<file path="config.mk">
export PLATFORM = asap7
export DESIGN_NAME = wave_osc
export DESIGN_NICKNAME = d
export VERILOG_FILES = /design/src/rtl/wave_osc_pkg.sv /design/src/rtl/sine_quarter_rom.sv /design/src/rtl/wave_osc.sv
export SDC_FILE = /design/constraint.sdc
export NUM_CORES = 1
export LEC_CHECK = 0
export CAP_MARGIN = 20
export CORE_ASPECT_RATIO = 0.9
export CORE_MARGIN = 1.2
export CORE_UTILIZATION = 54
export CORNER = BC
export CTS_CLUSTER_SIZE = 28
export DETAILED_ROUTE_END_ITERATION = 10
export DONT_BUFFER_PORTS = 1
export GPL_ROUTABILITY_DRIVEN = 0
export GPL_TIMING_DRIVEN = 0
export PLACE_DENSITY = 0.75
export SLEW_MARGIN = 25
export SYNTH_ARGS = -nofsm -noshare
export SYNTH_HDL_FRONTEND = slang
export SYNTH_SLANG_ARGS = --single-unit
</file>
<file path="constraint.sdc">
# times in ps, capacitances in fF
create_clock -name clk -period 820 [get_ports clk]
set_input_delay 123 -clock clk [delete_from_list [all_inputs] [get_ports clk]]
set_output_delay 123 -clock clk [all_outputs]
set_load 5 [all_outputs]
</file>
<file path="src/rtl/wave_osc_pkg.sv">
// wave_osc_pkg: waveform encodings, default widths and the quarter-sine table generator.
package wave_osc_pkg;
    typedef enum logic [1:0] {
        WAVE_SINE   = 2'd0,
        WAVE_SQUARE = 2'd1,
        WAVE_SAW    = 2'd2,
        WAVE_TRI    = 2'd3
    } wave_e;
    localparam int DEF_PHASE_W = 16;
    localparam int DEF_LUT_AW  = 6;
    localparam int DEF_OUT_W   = 8;
    localparam int DEF_AMP_W   = 8;
    // Taylor series keeps table generation to plain real arithmetic at elaboration
    function automatic int sine_entry(input int idx, input int aw, input int mw);
        real x, term, s;
        x = 3.14159265358979 / 2.0 * (real'(idx) + 0.5) / real'(2 ** aw);
        term = x;
        s = x;
        for (int k = 1; k < 10; k++) begin
            term = -term * x * x / real'((2 * k) * (2 * k + 1));
            s = s + term;
        end
        return $rtoi(real'((2 ** mw) - 1) * s + 0.5);
    endfunction
endpackage

</file>
<file path="src/rtl/sine_quarter_rom.sv">
// sine_quarter_rom: combinational first-quadrant sine magnitudes sampled at bin centres.
module sine_quarter_rom
    import wave_osc_pkg::*;
#(
    parameter int LUT_AW = DEF_LUT_AW,
    parameter int MAG_W  = DEF_OUT_W - 1
) (
    input  logic [LUT_AW-1:0] addr,
    output logic [MAG_W-1:0]  mag
);
    logic [MAG_W-1:0] rom [2**LUT_AW];
    for (genvar i = 0; i < 2**LUT_AW; i++) begin : g_rom
        localparam int V = sine_entry(i, LUT_AW, MAG_W);
        assign rom[i] = MAG_W'(V);
    end
    assign mag = rom[addr];
endmodule

</file>
<file path="src/rtl/wave_osc.sv">
// wave_osc: phase-accumulator oscillator with quarter-wave sine ROM, four waveforms,
// amplitude scaling and a three-stage pipeline from tick to signed/split outputs.
module wave_osc
    import wave_osc_pkg::*;
#(
    parameter int PHASE_W = DEF_PHASE_W,
    parameter int LUT_AW  = DEF_LUT_AW,
    parameter int OUT_W   = DEF_OUT_W,
    parameter int AMP_W   = DEF_AMP_W
) (
    input  logic               clk,
    input  logic               reset_n,
    input  logic               enable,
    input  logic               sample_tick,
    input  logic [PHASE_W-1:0] fcw,
    input  logic               phase_clr,
    input  logic [1:0]         wave_sel,
    input  logic [AMP_W-1:0]   amplitude,
    output logic [OUT_W-1:0]   sample_out,
    output logic [OUT_W-2:0]   pos_out,
    output logic [OUT_W-2:0]   neg_out,
    output logic               sample_valid,
    output logic               wrap
);
    localparam int P  = PHASE_W;
    localparam int M  = OUT_W - 1;
    localparam int PW = M + AMP_W + 1;
    logic [P-1:0] phase;
    logic [P:0] sum;
    logic tick;
    wave_e wave0;
    logic [AMP_W-1:0] amp0, amp1;
    logic v0, v1, v2, c0, c1, c2, s1, s2;
    logic [M-1:0] mag_c, mag1, mag2, rom_mag;
    logic [LUT_AW-1:0] idx;
    logic [PW-1:0] prod;
    assign tick = enable & sample_tick;
    assign sum  = {1'b0, phase} + {1'b0, fcw};
    assign idx  = phase[P-2] ? ~phase[P-3 -: LUT_AW] : phase[P-3 -: LUT_AW];
    sine_quarter_rom #(.LUT_AW(LUT_AW), .MAG_W(M)) u_rom (.addr(idx), .mag(rom_mag));
    always_comb begin
        mag_c = wave0 == WAVE_SINE   ? rom_mag :
                wave0 == WAVE_SQUARE ? {M{1'b1}} :
                wave0 == WAVE_SAW    ? (phase[P-1] ? ~phase[P-2 -: M] : phase[P-2 -: M]) :
                                       (phase[P-2] ? ~phase[P-3 -: M] : phase[P-3 -: M]);
    end
    // (amplitude+1) makes all-ones exactly unity after the >> AMP_W
    assign prod = PW'(mag1) * (PW'(amp1) + PW'(1));
    always_ff @(posedge clk or negedge reset_n) begin
        if (!reset_n) begin
            phase <= '0;
            wave0 <= WAVE_SINE;
            amp0 <= '0;
            amp1 <= '0;
            {v0, v1, v2, c0, c1, c2, s1, s2} <= '0;
            mag1 <= '0;
            mag2 <= '0;
            sample_out <= '0;
            pos_out <= '0;
            neg_out <= '0;
            sample_valid <= 1'b0;
            wrap <= 1'b0;
        end else begin
            v0 <= tick;
            if (phase_clr) phase <= '0;
            else if (tick) phase <= sum[P-1:0];
            if (tick) begin
                wave0 <= wave_e'(wave_sel);
                amp0 <= amplitude;
                c0 <= sum[P] & ~phase_clr;
            end
            v1 <= v0;
            s1 <= phase[P-1];
            mag1 <= mag_c;
            amp1 <= amp0;
            c1 <= c0;
            v2 <= v1;
            s2 <= s1;
            mag2 <= M'(prod >> AMP_W);
            c2 <= c1;
            sample_valid <= v2;
            wrap <= v2 & c2;
            if (v2) begin
                sample_out <= s2 ? -{1'b0, mag2} : {1'b0, mag2};
                pos_out <= s2 ? '0 : mag2;
                neg_out <= s2 ? mag2 : '0;
            end
        end
    end
endmodule

</file>
==> reports/metrics.cfg, run 1 <==
[status]
status=complete, no violations

[clocking]
path_clk_slew_ps=18
ctsResizeCount=0
htree_levels=3
numCtsBuffers=9
tritoncts=done
clk_root_buffer_cell=BUFx4
clockBufferDepth=2
postCtsSetupBuffers=0
hold_buffers=0
worstSkewPairLatency_ps=48
clock-sinks=80

[power_and_ir_drop]
peakVddDrop_v=0.003738
p_leak_nw=60.50
powerDensity_nw_per_um2=9472

[layout]
final_cell_mix=INVx1, DFFASRHQNx1, TIEHIx1, AO21x1, BUFx2
diodes=0
fillers=971
multi_input_comb_area_um2=59.79
fin_area_um2=107.5
final_common_cell=INVx1
nets=922
area_growth_pct=7.859
drive_gt1_frac=0.3053
regArea_um2=30.33

[sta]
fin_skew_ps=2.968
tns_ps=0
max_freq_ghz=1.569
timing.hold.ws_ps=29.64
finalSetupViolCount=0
tightest_slew_ps=141.6
slew_headroom=0.5574
finalCritPeriodShare=0.7774
final.min_clock_period_ps=637.5
rsz0062_at_grt=false
hold_violations=0
final_max_slew_viol_count=0

[route]
antenna_left=0
drtIter0Drc=205
drt_wl_total_um=1706
wl_m2_um=637
route.detailed.drc=0
wl_m3_um=877
vias_per_cell=7.032
via_count=6765
drtPass1Iterations=3
dr_wl_m4_um=161
routedWlPerCell_um=1.773

[synth]
postSynthAreaPerCell_um2=0.1289
netlist_area_um2=99.63
synth-seq-cells=80
yosysWarnings=1
synthDistinctLibCells=42
seq_area_frac_synth=0.3044
synth_cells=773

[worst_setup_path]
critPathMaxStageDelay_ps=61
path_buf_inv=4
crit_required_ps=855
crit_family=simple AND/OR/NAND/NOR gates
cp-start-kind=flip-flop
critPathMostFrequentCell=FAx1
slowest_stage=DFFASRHQNx1
arrival_ps=673
cp-end-kind=flip-flop
worstSetupPathType=flip-flop to flip-flop
path_cells=OR5x1 > OR2x2 > BUFx2 > NAND2x1 > AND3x1 > FAx1 > INVx1 > FAx1 > INVx1 > FAx1 > INVx1 > FAx1 > XOR2x2 > AND2x2 > OA211x2 > OR3x1 > AO21x2 > OA211x2 > AO221x1 > OA22x2 > XOR2x2
critPathMaxFanout=8

[place]
dpl_cell_area_um2=105.8
portBuffers=0
dp_hpwl_um=1362

[die]
die_area_um2=255.5
initial_utilization=0.5507
fp-row-count=47
die-height_um=15.29
core_um2=180.9
io_pins=55
die_w_um=16.72

[global_routing]
grt_pass1_wl_um=2888
grt_pass1_vias=6183
grt_overflow=0
grt_usage=0.08427
grt_max_degree=81

[worst_hold_path]
hold_class=flip-flop to flip-flop

[flow_run]
max-cap-violations=0

-- state kept, by name, indices dropped and copies added (netlist names), 2 cells and up --
register    flops
mag1            7
pos_out         7
neg_out         7
amp1            8
mag2            7
amp0            8
wave0           2
phase          16
sample_out      8
-- cell families (layout without fill, tap and decap cells) --
| family | after synthesis | count (layout) | share of synthesized area |
|---|---|---|---|
| adders and majority gates | 42 | 42 | 0.07581 |
| buffers and inverters | 177 | 193 | 0.09498 |
| DFF | 80 | 80 | 0.3044 |
| xor gates and xnor gates | 75 | 75 | 0.1212 |
| and+or+nand+nor | 222 | 222 | 0.1998 |
| other | 1 | 80 | 0.0004390 |
| AOI/OAI and AO/OA | 176 | 176 | 0.2034 |
-- synth_stat cells --
library cell,n,area [um2]
BUFx2,49,3.572
AOI21x1,2,0.2333
OA31x2,1,0.2187
AND3x1,46,4.024
AOI22x1,3,0.4374
NOR2x1,45,3.937
BUFx6f,2,0.2916
AO21x2,1,0.1021
MAJx2,14,1.837
OA22x2,5,0.7290
OR4x1,9,0.9185
TIEHIx1,1,0.04374
NAND2x1,27,2.362
OA33x2,3,0.4374
NOR3x1,1,0.1604
OR3x1,33,2.887
AND2x2,30,2.624
OR2x2,19,1.662
AO32x1,5,0.5832
OR5x1,2,0.2333
AO33x2,1,0.1458
OA222x2,3,0.5249
NAND3x1,1,0.1604
AO22x1,5,0.6561
AO21x1,61,5.336
OAI22x1,17,2.479
XNOR2x2,47,7.538
AO221x1,6,0.8748
OA221x2,1,0.2333
AO31x2,3,0.6998
DFFASRHQNx1,80,30.33
OAI21x1,17,1.983
FAx1,28,5.715
INVx1,124,5.424
XOR2x2,25,4.010
OR3x2,1,0.1021
OA211x2,21,2.449
BUFx3,2,0.1750
AND5x1,1,0.1166
AND4x1,7,0.7144
XNOR2x1,3,0.5249
OA21x2,21,2.143
-- per-stage QoR --
step                total power (W)  setup WS, ps  utilization  instances
detailed placement        0.0009323         183.7       0.5849        946
CTS                        0.001023         180.9       0.5940        962
floorplan                 0.0008827         220.7            -        852
finish                     0.001018         182.5       0.5940        962
global placement          0.0009258         188.6       0.5849        946
global route               0.001061         155.9       0.5940        962
-- metal layers --
metal,global-route usage,vias up,share of wire
M1,-,2598,-
M2,0.1887,3793,0.37
M3,0.1760,339,0.51
M7,0,-,0
M6,0,0,0
M4,0.02822,35,0.094
M5,0.01619,0,0.018
-- final timing paths --
path	from	endpoint	slack, ps	cells past startpoint
setup reg to reg	amp1[2]	mag2[5]	183	21
hold / removal	c1	c2	30	1
setup / recovery	amp1[2]	mag2[5]	183	21
hold reg to reg	c1	c2	30	1
max in group asynchronous	reset_n	wave0[0]	720	0
min in group asynchronous	reset_n	pos_out[3]	55	0
-- cell type report --
class / instances / share of cell area
plain buffers: 53 / 0.03758
clock inverters: 4 / 0.003121
flip-flops and latches: 80 / 0.2822
inverters: 124 / 0.05047
clock buffers: 12 / 0.01208
well taps: 94 / 0.02551
tie cells: 80 / 0.03256
multi-input cells: 515 / 0.5564
-- power breakdown --
| group | internal, W | switching [W] |
|---|---|---|
| Sequential | 0.000161 | 0.0000232 |
| Combinational | 0.000376 | 0.000366 |
| Clock | 0.0000404 | 0.0000511 |
Note: power is estimated with default switching activity, not from simulation.
==> run 2, diff against run 1 <==
==> constraint.sdc (replaced) <==
# times in ps, capacitances in fF
create_clock -name clk -period 646 [get_ports clk]
set_input_delay 96.9 -clock clk [delete_from_list [all_inputs] [get_ports clk]]
set_output_delay 96.9 -clock clk [all_outputs]
set_load 5 [all_outputs]
==> reports/metrics.cfg, run 2 (same netlist as run 1, synthesis figures left out) <==
[die]
core_um2=180.9
die_w_um=16.72
initial_utilization=0.5507
die-height_um=15.29
die_area_um2=255.5
io_pins=55
fp-row-count=47

[clocking]
clockBufferDepth=2
tritoncts=done
worstSkewPairLatency_ps=48
hold_buffers=0
ctsResizeCount=0
path_clk_slew_ps=20
clock-sinks=80
clk_root_buffer_cell=BUFx4
htree_levels=3
numCtsBuffers=9

[global_routing]
grt_overflow=0
grt_pass1_vias=6183
grt_usage=0.08427
grt_max_degree=81
grt_pass1_wl_um=2888

[worst_setup_path]
crit_required_ps=681
critPathMaxFanout=8
cp-start-kind=flip-flop
worstSetupPathType=flip-flop to flip-flop
r2r-end=mag2[5]
reg2reg_depth=21
reg2reg_slack_ps=30
arrival_ps=652
r2r-start=amp1[3]
cp-end-kind=flip-flop

[route]
routedWlPerCell_um=1.781
via_count=6780
antenna_left=0
drtIter0Drc=204
drtPass1Iterations=3
route.detailed.drc=0
vias_per_cell=7.033
drt_wl_total_um=1717

[layout]
drive_gt1_frac=0.3069
area_growth_pct=8.035
fin_area_um2=107.6
final_common_cell=INVx1
final_cells=964
largest_reg_flops=16
final_cell_mix=INVx1, DFFASRHQNx1, TIEHIx1, AO21x1, BUFx2
regMostFlops=phase
nets=924
diodes=0

[sta]
tightest_slew_ps=154.0
tns_ps=0
rsz0062_at_grt=false
hold_violations=0
finalCritPeriodShare=0.9538
slew_headroom=0.5187
fin_skew_ps=2.972
final.min_clock_period_ps=616.1
timing.hold.ws_ps=28.50
finalSetupViolCount=0
max_freq_ghz=1.623
final_max_slew_viol_count=0

[power_and_ir_drop]
peakVddDrop_v=0.004756
power.total_w=0.001304
powerDensity_nw_per_um2=12120
p_leak_nw=60.64

[worst_hold_path]
hold_class=input port to async pin

[status]
status=complete, no violations

[place]
portBuffers=0
dp_hpwl_um=1362
dpl_cell_area_um2=105.8
dp_cells=946

[flow_run]
max-cap-violations=0

-- run 2: changes by cell type in the layout (fill, tap and decap cells not counted) --
cell   before  now
BUFx3       2    4
-- run 2: worst max path at each step --
stage / slack [ps] / start / to / cells after the start
6_report: 30 / amp1[3] / mag2[5] / 21
5_1_grt: 7 / amp1[3] / mag2[5] / 21
4_1_cts: 7 / amp1[2] / mag2[5] / 21
3_5_place_dp: 10 / amp1[2] / mag2[5] / 21
3_3_place_gp: 15 / amp1[2] / mag2[5] / 21
2_1_floorplan: 47 / amp1[2] / mag2[5] / 21
-- run 2: area by class of cell --
type	count	area (um2)
plain buffers	53	4.039
fillers	971	73.28
repair buffers	2	0.1750
clock inverters	4	0.3353
flip-flops and latches	80	30.33
tie cells	80	3.499
inverters	124	5.424
multi-input cells	515	59.79
clock buffers	12	1.298
well taps	94	2.741
-- run 2: worst max-delay path, stage by stage, from the launching register on --
cell and delay (ps):
DFFASRHQNx1 51, OR5x1 44, OR2x2 22, BUFx2 22
NAND2x1 27, AND3x1 27, FAx1 31, INVx1 14
FAx1 28, INVx1 12, FAx1 45, INVx1 14
FAx1 44, XOR2x2 29, AND2x2 14, OA211x2 26
OR3x1 28, AO21x2 27, OA211x2 24, AO221x1 26
OA22x2 21, XOR2x2 24
-- run 2: per-layer routing --
metal,global-route usage,up-vias,wire [um]
M1,-,2602,-
M2,0.1887,3777,633
M3,0.1760,366,881
M4,0.02822,35,169
M5,0.01619,0,31
M6,0,0,0
M7,0,-,0
-- run 2: report_power, final --
part,switching [W],internal [W]
Clock,0.0000652,0.0000513
Sequential,0.0000288,0.000204
Combinational,0.000468,0.000487
Total,0.000562,0.000742
-- run 2: stage by stage --
step,utilization,worst slack [ps]
after global placement,0.5849,14.62
after detailed placement,0.5849,9.714
after CTS,0.5940,6.935
final,0.5949,29.86
after global routing,0.5949,6.676
after floorplan,-,46.74
-- run 2: what timing repair did --
| action | 4_1_cts | 5_1_grt |
|---|---|---|
| setup buffers | 0 | 2 |
| endpoints found under the setup margin | 0 | 2 |
| endpoints found under the hold margin | 0 | 0 |
